`config.mk`:
```
export PLATFORM = asap7
export DESIGN_NAME = mux_arb_nto1
export DESIGN_NICKNAME = d
export VERILOG_FILES = /design/src/rtl/mux_pkg.sv /design/src/rtl/rr_arbiter.sv /design/src/rtl/mux_arb_nto1.sv
export SDC_FILE = /design/constraint.sdc
export NUM_CORES = 1
export LEC_CHECK = 0
export ABC_AREA = 1
export ABC_CLOCK_PERIOD_IN_PS = 190
export BUFFER_PORTS_ARGS = -buffer_cell BUFx4_ASAP7_75t_R
export CAP_MARGIN = 5
export CORE_ASPECT_RATIO = 1.1
export CORE_MARGIN = 1
export CORE_UTILIZATION = 45
export CORNER = BC
export DETAILED_ROUTE_END_ITERATION = 10
export MAX_ROUTING_LAYER = M5
export PLACE_DENSITY = 0.81
export SETUP_SLACK_MARGIN = 30.0
export SYNTH_ARGS = -nofsm -noshare
export SYNTH_HDL_FRONTEND = slang
export SYNTH_SLANG_ARGS = --single-unit
```
`constraint.sdc`:
```
# times in ps, capacitances in fF
create_clock -name Clk -period 190 [get_ports Clk]
set_input_delay 28.5 -clock Clk [delete_from_list [all_inputs] [get_ports Clk]]
set_output_delay 28.5 -clock Clk [all_outputs]
set_load 0.5 [all_outputs]
```
`src/rtl/mux_pkg.sv`:
```
// Shared constants and helpers for the arbitrated multiplexer family.
package mux_pkg;

   localparam int unsigned WIDTH_DEF  = 32;
   localparam int unsigned NUM_IN_DEF = 2;

   // Ceiling log2, usable in parameter expressions; returns 0 for n <= 1.
   function automatic int unsigned clog2(input int unsigned n);
      int unsigned r;
      r = 0;
      while ((64'd1 << r) < 64'(n)) r++;
      return r;
   endfunction

endpackage

```
`src/rtl/rr_arbiter.sv`:
```
// Combinational arbiter: round-robin from ptr, or fixed lowest-index-wins.
module rr_arbiter
   import mux_pkg::*;
#(
   parameter  int unsigned NUM_IN = NUM_IN_DEF,
   localparam int unsigned SEL_W  = clog2(NUM_IN)
) (
   input  logic [NUM_IN-1:0] req,
   input  logic [SEL_W-1:0]  ptr,
   input  logic              fixed,
   output logic [NUM_IN-1:0] grant,
   output logic [SEL_W-1:0]  idx,
   output logic              any
);

   logic [NUM_IN-1:0] upper_mask;
   logic [NUM_IN-1:0] upper_req;
   logic [NUM_IN-1:0] pick;

   // Prefer requesters at or above the start point; otherwise wrap to the lowest one.
   always_comb begin
      int unsigned start;
      logic        found;
      start = fixed ? 32'd0 : 32'(ptr);
      if (start >= NUM_IN) start = 0;
      for (int unsigned i = 0; i < NUM_IN; i++) begin
         upper_mask[i] = (i >= start);
      end
      upper_req = req & upper_mask;
      pick      = (|upper_req) ? upper_req : req;
      grant     = '0;
      idx       = '0;
      found     = 1'b0;
      for (int unsigned i = 0; i < NUM_IN; i++) begin
         if (!found && pick[i]) begin
            found    = 1'b1;
            grant[i] = 1'b1;
            idx      = SEL_W'(i);
         end
      end
      any = found;
   end

endmodule

```
`src/rtl/mux_arb_nto1.sv`:
```
// N-to-1 arbitrated multiplexer with a one-entry registered output stage.
module mux_arb_nto1
   import mux_pkg::*;
#(
   parameter  int unsigned WIDTH  = WIDTH_DEF,
   parameter  int unsigned NUM_IN = NUM_IN_DEF,
   localparam int unsigned SEL_W  = clog2(NUM_IN)
) (
   input  logic                    Clk,
   input  logic                    Rst,
   input  logic [NUM_IN*WIDTH-1:0] in_data,
   input  logic [NUM_IN-1:0]       in_valid,
   output logic [NUM_IN-1:0]       in_ready,
   input  logic                    prio_fixed,
   output logic [WIDTH-1:0]        out_data,
   output logic [SEL_W-1:0]        out_sel,
   output logic                    out_valid,
   input  logic                    out_ready
);

   logic [SEL_W-1:0]  ptr;
   logic [NUM_IN-1:0] grant;
   logic [SEL_W-1:0]  gidx;
   logic              gany;
   logic              load_en;
   logic              take;
   logic [WIDTH-1:0]  next_word;
   logic [SEL_W-1:0]  next_ptr;

   rr_arbiter #(
      .NUM_IN (NUM_IN)
   ) u_arb (
      .req   (in_valid),
      .ptr   (ptr),
      .fixed (prio_fixed),
      .grant (grant),
      .idx   (gidx),
      .any   (gany)
   );

   // Register can accept when empty or being drained this cycle; nothing is taken in reset.
   assign load_en  = ~out_valid | out_ready;
   assign take     = gany & load_en & ~Rst;
   assign in_ready = (Rst || !load_en) ? '0 : grant;
   assign next_ptr = (gidx == SEL_W'(NUM_IN - 1)) ? '0 : gidx + SEL_W'(1);

   // Select the granted channel's word (grant is one-hot).
   always_comb begin
      next_word = '0;
      for (int unsigned i = 0; i < NUM_IN; i++) begin
         if (grant[i]) next_word = in_data[i*WIDTH +: WIDTH];
      end
   end

   // Output register and round-robin pointer.
   always_ff @(posedge Clk) begin
      if (Rst) begin
         out_valid <= 1'b0;
         out_data  <= '0;
         out_sel   <= '0;
         ptr       <= '0;
      end else begin
         if (take) begin
            out_valid <= 1'b1;
            out_data  <= next_word;
            out_sel   <= gidx;
            ptr       <= next_ptr;
         end else if (out_ready) begin
            out_valid <= 1'b0;
         end
      end
   end

endmodule

```
-- After elaboration in Yosys (flattened, before gate mapping)
Cells that the tools add are included.
- bits in registers: 35
- input port bits: 70
- output and inout port bits: 36
- word-level logic and storage cells: 32
- add/sub/neg operators: 1
- magnitude comparators: 3
- multiplexer cells: 12
- bitwise logic cells: 6
- reductions and logical operators: 6
- operator list (kind ; number):
    $mux W32 ; 3
    $ge A1 B32 Y1 const A ; 2
    $ge A32 B2 Y1 const B ; 1
    $mux W1 ; 7
    $mux W2 ; 2
    $and A1 B1 Y1 ; 2
    $and A2 B2 Y2 ; 1
    $logic_not A1 Y1 ; 2
    $not A1 Y1 ; 2
    $reduce_bool A2 Y1 ; 1
    $reduce_or A2 Y1 ; 1
    $add A1 B1 Y1 const B ; 1
    $logic_and A1 B1 Y1 ; 1
    $logic_or A1 B1 Y1 ; 1
    $or A1 B1 Y1 ; 1

-- Longest topological paths before layout
Gate-level depths: netlist (run 1).
- word-level depth: 14
- mapped depth: 8
- mapped depth without buffers: 7

-- By module
Synthesis (run 1) repeated with hierarchy kept, for this count alone.
- cells, all modules: 311
- area total of the unflattened synthesis: 37.733 µm²
- modules (own cells, without submodules) (module ; times used ; cells each ; area an instance (µm²) ; sequential area each (µm²)):
    mux_arb_nto1 ; 1 ; 301 ; 36.844 ; 10.206
    rr_arbiter ; 1 ; 10 ; 0.889 ; 0.000

-- Worst setup path after synthesis (run 1)
Ideal clock, no wire load.
- kind: register -> output
- start: reg ptr
- end: out in_ready[0]
- data arrival time: 135.1 ps
- required time: 161.5 ps
- path slack: 26.4 ps
- cell stages (with the launch flop): 6
- path buffers: 1
- path through: DFFHQNx1 -> OAI21x1 -> NAND2x1 -> INVx2 -> BUFx3 -> NOR2x1
- longest elaborated chain between the ends: 9
- elaborated cells between the ends (all ways): 10
- those cells by class: order compare: 3; mux: 5; bitwise: 1; reduce/logical: 1
- ends and longest elaborated chain (element ; RTL line ; source):
    start: declaration ; mux_arb_nto1.sv:21 ; logic [SEL_W-1:0] ptr;
    start signal: assignment ; mux_arb_nto1.sv:67 ; ptr <= next_ptr;
    $mux W1 (*) ; rr_arbiter.sv:24 ; start = fixed ? 32'd0 : 32'(ptr);
    $ge A32 B2 Y1 ; rr_arbiter.sv:25 ; if (start >= NUM_IN) start = 0;
    $mux W32 (*) ; rr_arbiter.sv:25 ;
    $ge A1 B32 Y1 ; rr_arbiter.sv:27 ; upper_mask[i] = (i >= start);
    $and A2 B2 Y2 (*) ; rr_arbiter.sv:29 ; upper_req = req & upper_mask;
    $reduce_or A2 Y1 ; rr_arbiter.sv:30 ; pick = (|upper_req) ? upper_req : req;
    $mux W2 (*) ; rr_arbiter.sv:30 ;
    $mux W1 (*) ; rr_arbiter.sv:35 ; if (!found && pick[i]) begin
    $mux W2 (*) ; mux_arb_nto1.sv:44 ; assign in_ready = (Rst || !load_en) ? '0 : grant;
    end: declaration ; mux_arb_nto1.sv:13 ; output logic [NUM_IN-1:0] in_ready,
Every way passes the cells marked *; elsewhere a longest branch is shown, timed or not.

-- Worst setup path after layout (run 1)
Same ends and word-level chain as after synthesis.

==> metrics.md, run 1 <==
| Metric | Value |
|---|---|
| Fmax achieved | 5.85 GHz |
| Hold Path Class | input port to flop |
| Crit Path Class | flop to output port |
| Status | complete, no violations |
| Starting density of the core | 0.458 |
| Final Max Slew Viols | 0 |
| CTS buffer count | 5 |
| Core area | a little over 80 µm² |
| M2 Use GR | 0.166 |
| Worst-path clk slew | 25 ps |
| Post-Synthesis Cells | around 340 |
| Inserted Diodes | 0 |
| Mapped Nets | ~410 |
| Lkg Pwr | 29.9 nW |
| Hold Path Cell Cnt | 3 |
| Final Power | roughly 0.00083 W |
| Yosys cell types | 15 |
| PnR worst setup slack | 19.0 ps |
| Peak supply drop | 0.00385 V |
| Maxcap violations | 0 |
| Reg2reg setup slack | around 31 ps |
| H-Tree Depth | 2 |
| Drt initial violations | 29 |
| Reg2reg end | out_data[21] |
| Port bufs | 105 |
| Largest net degree at the start of global routing | 33 |
| Die H | ~12 µm |
| Min Clock Period, post-route | ~170 ps |
| Drt pass-1 iters | 3 |
| Routing usage on M4 | 0.0305 |
| Pwr dens | between 15000 and 20000 mW/mm² |
| Reg-to-reg startpoint | ptr |
| Die X | ~11 µm |
| Placed Cells | around 500 |
| Sequential cell area fraction in the yosys report | 0.271 |
| Fill cells | 451 |
| Worst hold path endpoint | out_data[23] |
| Most area-consuming cells after synthesis | DFFHQNx1 27%, AOI21x1 26%, NOR2x1 10% |
| Final wirelength | 786 µm |
| Place WS | 20.0 ps |
| Clock sink count | 35 |
| Mapped cell area | about 38 µm² |
| NumNets Final | 519 |
| Setup Skew | about 2.6 ps |
| Hold Crit Start | in_data[55] |
| Slew margin rel. | 0.754 |
| Crit path max fanout | 3 |
| Clk Latency, worst-skew pair | between 30 and 40 ps |
| TNS Setup | 0 ps |
| CP Launch Type | flop |
| WL/cell | 1.51 µm |
| Syn avg cell area | 0.111 µm² |
| Worst Tran Pin Value | 78.7 ps |
| Critical path endpoint category | output port |
| Num ports | about 110 |
| Post-route DRC | 0 |
| Synth top area share | 0.271 |
| CP startpoint | ptr |
| Setup repair after global routing missed its margin | yes |
| Row count | 35 |
| Vias in the first global route | 2957 |
| Routed via count | approximately 2900 |
| Clock root buffer | BUFx2 |
| ANT nets after route | 0 |
| Dpl hpwl | 620 µm |
| Wire length of the first global-routing pass | between 1 and 1.5 mm |
| Final Non-Filler Cells | 520 |
| Area added between synthesis and finish | 37.9% |
| GRT Residual Overflow | 0 |
| Req. time, crit path | 162 ps |
| GRT Resource Usage Total | 0.104 |
| CTS tree | built |
| Worst R2R Path Depth | 5 |
| Final period util | 0.900 |
| Layout cell share with drive strength beyond 1 | 0.371 |
| Top cell type by total area after synthesis | DFFHQNx1 |
| Vias per std cell | between 5 and 6 |
| Final hold violation count | 0 |
| Routing usage on M3 | 0.161 |
| Die Footprint | between 100 and 150 µm² |
| CP arrival | about 140 ps |
| Gr busiest metal | M2 |
| Placer Congestion | about 0.55 |
| Synth Warn # | 1 |
| Synthesized flop and latch total | 35 |
| Final setup fails | 0 |
| Longest Clk Path Bufs | 2 |
[synth_stat cells]
cell type,n
AOI21x1,85
BUFx12f,1
BUFx2,12
BUFx3,5
BUFx4f,3
DFFHQNx1,35
INVx1,78
INVx2,6
NAND2x1,29
NAND2x2,24
NOR2x1,43
NOR2x2,1
OA21x2,1
OAI21x1,13
OAI22x1,2
[cell families after synthesis]
group / share of synthesized area
DFF: 0.271
buffers and inverters: 0.151
and+or+nand+nor: 0.264
AOI/OAI and AO/OA: 0.314
[final cells by class]
type                       instances  area (µm²)  share of cell area
clock buffer                       8       0.671              0.0129
inverter                          84        3.76              0.0724
multi-input combinational        198        21.9               0.421
sequential                        35        10.2               0.196
tap                               70        2.04              0.0393
timing repair buffer             125        13.4               0.258
[sequential cells by signal, summed over array words and instances (netlist names)]
| signal | cells |
|---|---|
| out_data | 32 |
| out_valid | 1 |
| ptr | 1 |
| out_sel | 1 |
[how the worst max path moves through the flow]
stage                        end  depth (start not counted)
floorplan            in_ready[0]                          5
global placement    out_data[14]                          5
detailed placement  out_data[14]                          5
CTS                  in_ready[0]                          5
global route         in_ready[0]                          5
finish               in_ready[0]                          5
[what timing repair did]
action | 4_1_cts | 5_1_grt
gates resized for setup | 3 | 13
cloned | 1 | 0
pin swaps | 5 | 7
hold buffers | 0 | 0
setup buffers | 7 | 3
setup endpoints to repair | 25 | 34
[metal layers]
metal  wire, µm  part of all wire
M3          377              0.48
M5           41             0.052
M2          286              0.36
M4           81              0.10
M7            0                 0
M6            0                 0
[cells in the final DEF, fill, tap and decap left out]
master / synthesis / final
BUFx6f: 0 / 6
BUFx4: 0 / 104
OAI21x1: 13 / 13
BUFx12f: 1 / 3
NAND2x2: 24 / 26
NAND2x1: 29 / 27
AOI21x1: 85 / 85
INVx1: 78 / 78
BUFx4f: 3 / 4
NOR2x1: 43 / 43
INVx2: 6 / 6
BUFx3: 5 / 10
OA21x2: 1 / 1
OAI22x1: 2 / 2
BUFx2: 12 / 6
NOR2x2: 1 / 1
DFFHQNx1: 35 / 35
[critical path, stage by stage, from the launching register on]
cell and delay [ps]:
DFFHQNx1 44, OAI21x1 11, NAND2x1 18, INVx2 9, NOR2x1 9, BUFx4f 13
[where the power goes]
group	switching [W]	leakage, nW	internal, W	total, W
logic	0.000165	24.0	0.000170	0.000336
registers	0.0000191	5.55	0.000318	0.000337
clock network	0.0000949	0.435	0.0000673	0.000162
[through the flow]
stage | utilization | hold slack (ps) | area [µm²]
2_1_floorplan | - | 33.3 | 37.7
5_1_grt | 0.632 | 6.81 | 51.9
6_report | 0.632 | 8.66 | 51.9
3_3_place_gp | 0.603 | 35.3 | 49.5
3_5_place_dp | 0.603 | 35.3 | 49.5
4_1_cts | 0.622 | 7.97 | 51.1
No activity file was read; power rests on OpenSTA's default activity.
==> run 2, diff against run 1 <==
- CELL_PAD_IN_SITES_DETAIL_PLACEMENT: default -> 1
- CELL_PAD_IN_SITES_GLOBAL_PLACEMENT: default -> 2
- CORE_UTILIZATION: 45 -> 30
- PLACE_DENSITY: 0.81 -> 0.89
==> run 2 against run 1 <==
Power rose by 6.2%. Clock skew down 0.18 ps. Clock power rose by 30%. Die area increased by 40%. Sequential share of layout area decreased by 0.31 points. Global-route usage decreased by 1.8 points. Sequential power about the same. Non-clock buffer count is 4 higher. Fmax down 3.9%. Wire length grew 16%. Hold slack worse by 2.6 ps. First-iteration DRC count is 52% lower.
==> metrics.md, run 2 (synthesis gave the netlist of run 1 again) <==
| Metric | Value |
|---|---|
| PnR worst setup slack | 12.0 ps (was 19.0 ps) |
| Area added between synthesis and finish | 40.1% (was 37.9%) |
| Status | complete, no violations (unchanged) |
| Maxcap violations | 0 (unchanged) |
| Fin area | 52.8 µm² (was 51.9 µm²) |
| WL M2 | 367 µm (was 286 µm) |
| Longest Clk Path Bufs | 2 (unchanged) |
| CP arrival | 149 ps (was 143 ps) |
| Setup Skew | 2.44 ps (was 2.62 ps) |
| Reg2reg setup slack | 29 ps (was 31 ps) |
| Slew margin rel. | 0.642 (was 0.754) |
| Row count | 43 (was 35) |
| Drt pass-1 iters | 2 (was 3) |
| Num ports | 106 (unchanged) |
| CP Cell Sequence | OAI21x1, NAND2x1, INVx2, NOR2x1, BUFx4f (unchanged) |
| Fill cells | 843 (was 451) |
| Pwr dens | 16800 mW/mm² (was 16100 mW/mm²) |
| Die Footprint | 174 µm² (was 124 µm²) |
| Dpl hpwl | 722 µm (was 620 µm) |
| H-Tree Depth | 2 (unchanged) |
| Die H | 13.8 µm (was 11.6 µm) |
| Worst-path clk slew | 17 ps (was 25 ps) |
| Vias in the first global route | 3164 (was 2957) |
| NumNets Final | 523 (was 519) |
| Final setup fails | 0 (unchanged) |
| Setup repair after global routing missed its margin | yes (unchanged) |
| Commonest non-fill, non-tap cell in the layout | BUFx4 (unchanged) |
| Place WS | 21.9 ps (was 20.0 ps) |
| Clk Latency, worst-skew pair | 41 ps (was 38 ps) |
| CTS buffer count | 5 (unchanged) |
| GRT Residual Overflow | 0 (unchanged) |
| CP Launch Type | flop (unchanged) |
| Largest register FFs | 32 (unchanged) |
| WL M3 | 447 µm (was 377 µm) |
| Largest register by flop count | out_data (unchanged) |
| Req. time, crit path | 162 ps (about the same) |
| CTS tree | built (unchanged) |
| Clock root buffer | BUFx4 (was BUFx2) |
| Crit-path max cell delay | 44 ps (about the same) |
| Placed inst area | 50.2 µm² (was 49.5 µm²) |
| Largest net degree at the start of global routing | 33 (unchanged) |
| Drt initial violations | 14 (was 29) |
| Lkg Pwr | 30.1 nW (was 29.9 nW) |
| Final hold violation count | 0 (unchanged) |
| Peak supply drop | 0.00587 V (was 0.00385 V) |
| Routed via count | 2916 (was 2870) |
| Worst Path Buf+Inv | 2 (unchanged) |
| Min Clock Period, post-route | 178 ps (was 171 ps) |
| Hold Path Class | input port to flop (unchanged) |
| Die X | 12.7 µm (was 10.7 µm) |
| Placer Congestion | 0.535 (was 0.550) |
| Starting density of the core | 0.305 (was 0.458) |
| Crit Path Class | flop to output port (unchanged) |
| Critical path endpoint category | output port (unchanged) |
| ANT nets after route | 0 (unchanged) |
| Commonest non-fill, non-tap cells in the layout | 109 x BUFx4, 85 x AOI21x1, 78 x INVx1, 43 x NOR2x1, 35 x DFFHQNx1 (was 104 x BUFx4, 85 x AOI21x1, 78 x INVx1, 43 x NOR2x1, 35 x DFFHQNx1) |
| CP max-delay cell | DFFHQNx1 (unchanged) |
| Final wirelength | 910 µm (was 786 µm) |
| Layout cell share with drive strength beyond 1 | 0.374 (was 0.371) |
| Vias per std cell | 5.40 (was 5.52) |
| GRT Resource Usage Total | 0.0857 (was 0.104) |
| Wire length of the first global-routing pass | 1.49 mm (was 1.29 mm) |
| Post-route DRC | 0 (unchanged) |
| Inserted Diodes | 0 (unchanged) |
| Crit path max fanout | 3 (unchanged) |
| DR WL M4 | 61 µm (was 81 µm) |
| Final Max Slew Viols | 0 (unchanged) |
| Clock sink count | 35 (unchanged) |
| Port bufs | 105 (unchanged) |
| Fmax achieved | 5.62 GHz (was 5.85 GHz) |
| Worst Tran Pin Value | 114 ps (was 78.7 ps) |
| Cell family with most CP delay | flip-flops (unchanged) |
| Final period util | 0.937 (was 0.900) |
| Final core occ | 0.427 (was 0.632) |
| Top sig layer | M5 (unchanged) |
| WL/cell | 1.69 µm (was 1.51 µm) |
| TNS Setup | 0 ps (unchanged) |
| Core area | 124 µm² (was 82.2 µm²) |
run 2: changes by cell type in the layout (fill, tap and decap cells not counted), sizes merged:
cell / before / now
BUF: 133 / 137
run 2: per-stage QoR:
stage / power, W / hold slack (ps) / std cells
6_report: 0.000887 / 6.06 / 540
5_1_grt: 0.000919 / 4.28 / 540
2_1_floorplan: 0.000544 / 33.3 / 338
4_1_cts: 0.000887 / 5.22 / 535
3_5_place_dp: 0.000673 / 36.0 / 519
3_3_place_gp: 0.000669 / 36.0 / 519
run 2: power by group:
part	total (W)	internal, W	switching, W
logic	0.000339	0.000172	0.000167
registers	0.000338	0.000319	0.0000188
clock network	0.000210	0.000112	0.0000985
run 2: final timing paths:
path,startpoint,end,cells past startpoint
setup / recovery,ptr,in_ready[0],5
hold / removal,in_data[32],out_data[0],3
setup reg to reg,ptr,out_data[19],6
hold reg to reg,out_sel,out_sel,1
run 2: area by class of cell:
type | instances | area [µm²] | share of cell area
Clock buffer | 8 | 0.889 | 0.0169
Inverter | 84 | 3.76 | 0.0713
Tap cell | 86 | 2.51 | 0.0475
Multi-Input combinational cell | 198 | 21.8 | 0.414
Timing Repair Buffer | 129 | 13.6 | 0.257
Sequential cell | 35 | 10.2 | 0.193
run 2: what timing repair did:
| action | in CTS | in global routing |
|---|---|---|
| setup buffers | 8 | 5 |
| endpoints found under the setup margin | 2 | 27 |
| resized for setup | 1 | 8 |
| pin swaps | 3 | 3 |
| hold buffers | 0 | 0 |
run 2: tightest hold or removal path, stage by stage:
cell	delay [ps]
BUFx4	16
NAND2x1	9
AOI21x1	7
run 2: per-layer routing:
| layer | up-vias | GRT usage |
|---|---|---|
| M7 | - | - |
| M6 | 0 | - |
| M5 | 0 | 0.0211 |
| M4 | 52 | 0.0236 |
| M3 | 141 | 0.133 |
| M2 | 1482 | 0.142 |
| M1 | 1241 | - |
==> run 3, diff against run 2 <==
- ABC_CLOCK_PERIOD_IN_PS: 190 -> 158
- CORE_UTILIZATION: 30 -> 27
- PLACE_DENSITY: 0.89 -> 0.85
- TNS_END_PERCENT: default -> 20
- clock period: 190 -> 158 ps (I/O delays scaled with it)
==> run 3 against run 2 <==
The run now ends with setup timing unresolved. Clock power is 18% higher. Setup slack got worse by 27 ps. Wire length grew 4.7%. Hold slack got worse by 5.0 ps. Non-clock buffer count rose by 21. Highest routed layer unchanged.
==> metrics.md, run 3 (synthesis gave the netlist of run 1 again) <==
| Metric | Value |
|---|---|
| Vias in the first global route | 3237 (was 3164) |
| Worst-path clk slew | 17 ps (about the same) |
| GRT Resource Usage Total | 0.0803 (was 0.0857) |
| Vias per std cell | 5.34 (was 5.40) |
| Layout cell share with drive strength beyond 1 | 0.454 (was 0.374) |
| Clk Latency, worst-skew pair | 41 ps (about the same) |
| Final period util | 1.09 |
| Routed via count | 3013 (was 2916) |
| Drt initial violations | 30 (was 14) |
| Min Clock Period, post-route | between 150 and 200 ps |
| Placer Congestion | 0.527 (was 0.535) |
| Starting density of the core | 0.276 (was 0.305) |
| Hold Path Class | input port to flop (unchanged) |
| CP Launch Type | flop (unchanged) |
| Req. time, crit path | 134 ps (was 162 ps) |
| Crit path max fanout | 2 (was 3) |
| TNS Setup | -27.9 ps (was 0 ps) |
| Clock root buffer | BUFx4 (unchanged) |
| ANT nets after route | 0 (unchanged) |
| Maxcap violations | 0 (unchanged) |
| GRT Residual Overflow | 0 (unchanged) |
| Clock power frac | 0.220 (was 0.237) |
| Drt pass-1 iters | 3 (was 2) |
| Final wirelength | 953 µm (was 910 µm) |
| Largest register FFs | 32 (unchanged) |
| Switching Share | 0.324 (was 0.321) |
| Commonest non-fill, non-tap cell in the layout | AOI21x1 (was BUFx4) |
| Final hold violation count | 0 (unchanged) |
| Pwr dens | 19600 mW/mm² (was 16800 mW/mm²) |
| Placed Cells | 535 (was 519) |
| CTS buffer count | 5 (unchanged) |
| Clock sink count | 35 (unchanged) |
| Num ports | 106 (unchanged) |
| Longest Clk Path Bufs | 2 (unchanged) |
| Commonest non-fill, non-tap cells in the layout | 85 x AOI21x1, 74 x BUFx4, 66 x INVx1, 35 x NOR2x1, 35 x DFFHQNx1 (was 109 x BUFx4, 85 x AOI21x1, 78 x INVx1, 43 x NOR2x1, 35 x DFFHQNx1) |
| Gate power share | 0.416 (was 0.382) |
| Critical path endpoint category | output port (unchanged) |
| Setup repair after global routing missed its margin | yes (unchanged) |
| Dpl hpwl | 754 µm (was 722 µm) |
| CP arrival | 149 ps (about the same) |
| Core area | 136 µm² (was 124 µm²) |
| H-Tree Depth | 2 (unchanged) |
| Status | complete, but fails checks (was complete, no violations) |
| Register area | 10.2 µm² (unchanged) |
| Peak supply drop | 0.00602 V (was 0.00587 V) |
| Die X | 13.3 µm (was 12.7 µm) |
| Row count | 45 (was 43) |
| Crit Path Class | flop to output port (unchanged) |
| Lkg Pwr | 35.3 nW (was 30.1 nW) |
| Reg power frac | 0.364 (was 0.381) |
| Inserted Diodes | 0 (unchanged) |
| Cell Int Power | 0.000759 W (was 0.000602 W) |
| CTS tree | built (unchanged) |
| Slew margin rel. | 0.803 (was 0.642) |
| Post-route DRC | 0 (unchanged) |
| Fill cells | 891 (was 843) |
| Port bufs | 105 (unchanged) |
| Final setup fails | 7 (was 0) |
| Worst Tran Pin Value | 63.1 ps (was 114 ps) |
| PnR worst setup slack | -14.8 ps (was 12.0 ps) |
| Die Footprint | 191 µm² (was 174 µm²) |
| Failing checks | setup timing |
| Largest register by flop count | out_data (unchanged) |
| Switching pwr | 0.000364 W (was 0.000284 W) |
| Final Max Slew Viols | 0 (unchanged) |
| Die H | 14.4 µm (was 13.8 µm) |
| Wire length of the first global-routing pass | 1.52 mm (was 1.49 mm) |
| Setup Skew | 1.82 ps (was 2.44 ps) |
| Area of the multi-input gates | 22.6 µm² (was 21.8 µm²) |
| WL/cell | 1.69 µm (about the same) |
| Final Non-Filler Cells | 564 (was 540) |
| Fmax achieved | between 5 and 6 GHz |
| NumNets Final | 544 (was 523) |
| Area added between synthesis and finish | 52.5% (was 40.1%) |
| Largest net degree at the start of global routing | 33 (unchanged) |
run 3: cell count changes in the layout (fill, tap and decap cells not counted), moves of 8 or more:
cell	previous run	this run
BUFx6f	4	31
INVx2	6	15
NOR2x2	1	9
INVx1	78	66
BUFx4f	1	27
BUFx4	109	74
NOR2x1	43	35
run 3: cell type report:
cell class	instances	share of cell area
multi-input combinational	198	0.393
tap	90	0.0457
clock buffer	7	0.0150
inverter	84	0.0698
sequential	35	0.178
timing repair buffer	150	0.298
run 3: power groups by stage:
stage	Combinational [W]	Clock [W]	Sequential, W
finish	0.000466	0.000247	0.000409
global route	0.000489	0.000263	0.000411
CTS	0.000450	0.000253	0.000409
detailed placement	0.000408	0	0.000418
global placement	0.000404	0	0.000418
floorplan	0.000242	0	0.000416
run 3: critical path: stages (launching register included):
cell and delay, ps:
DFFHQNx1 42, OAI21x1 11, NAND2x1 15, BUFx3 17
NOR2x1 9, BUFx4f 13
run 3: repair_timing:
action	CTS	global route
setup buffers	8	4
resized for setup	82	18
hold endpoints to repair	1	5
setup endpoints to repair	68	70
cloned	1	3
hold buffers	1	5
pin swaps	24	22
run 3: worst paths after layout:
path | start | endpoint | slack, ps | depth (start not counted)
worst max register to register | out_valid | out_data[19] | -2 | 10
worst max-delay path | ptr | in_ready[1] | -15 | 5
worst min-delay path | in_data[37] | out_data[5] | 1 | 3
worst min register to register | out_sel | out_sel | 37 | 1
run 3: metal layers:
metal | track usage | up-vias | wire length (µm)
M4 | 0.0250 | 52 | 66
M7 | - | - | 0
M1 | - | 1282 | -
M5 | 0.0214 | 0 | 42
M3 | 0.128 | 137 | 465
M6 | - | 0 | 0
M2 | 0.126 | 1542 | 379
run 3: per-stage QoR:
stage               worst slack [ps]  area, µm²  hold WS (ps)   util  total power, W
finish                         -14.8       57.4          1.09  0.421         0.00112
global route                   -21.5       57.4        0.0795  0.421         0.00116
CTS                            -17.8       55.7         0.219  0.408         0.00111
detailed placement              2.24       52.0          36.7  0.381        0.000826
global placement                5.48       52.0          34.6  0.381        0.000822
floorplan                       7.59       38.0          26.6      -        0.000658
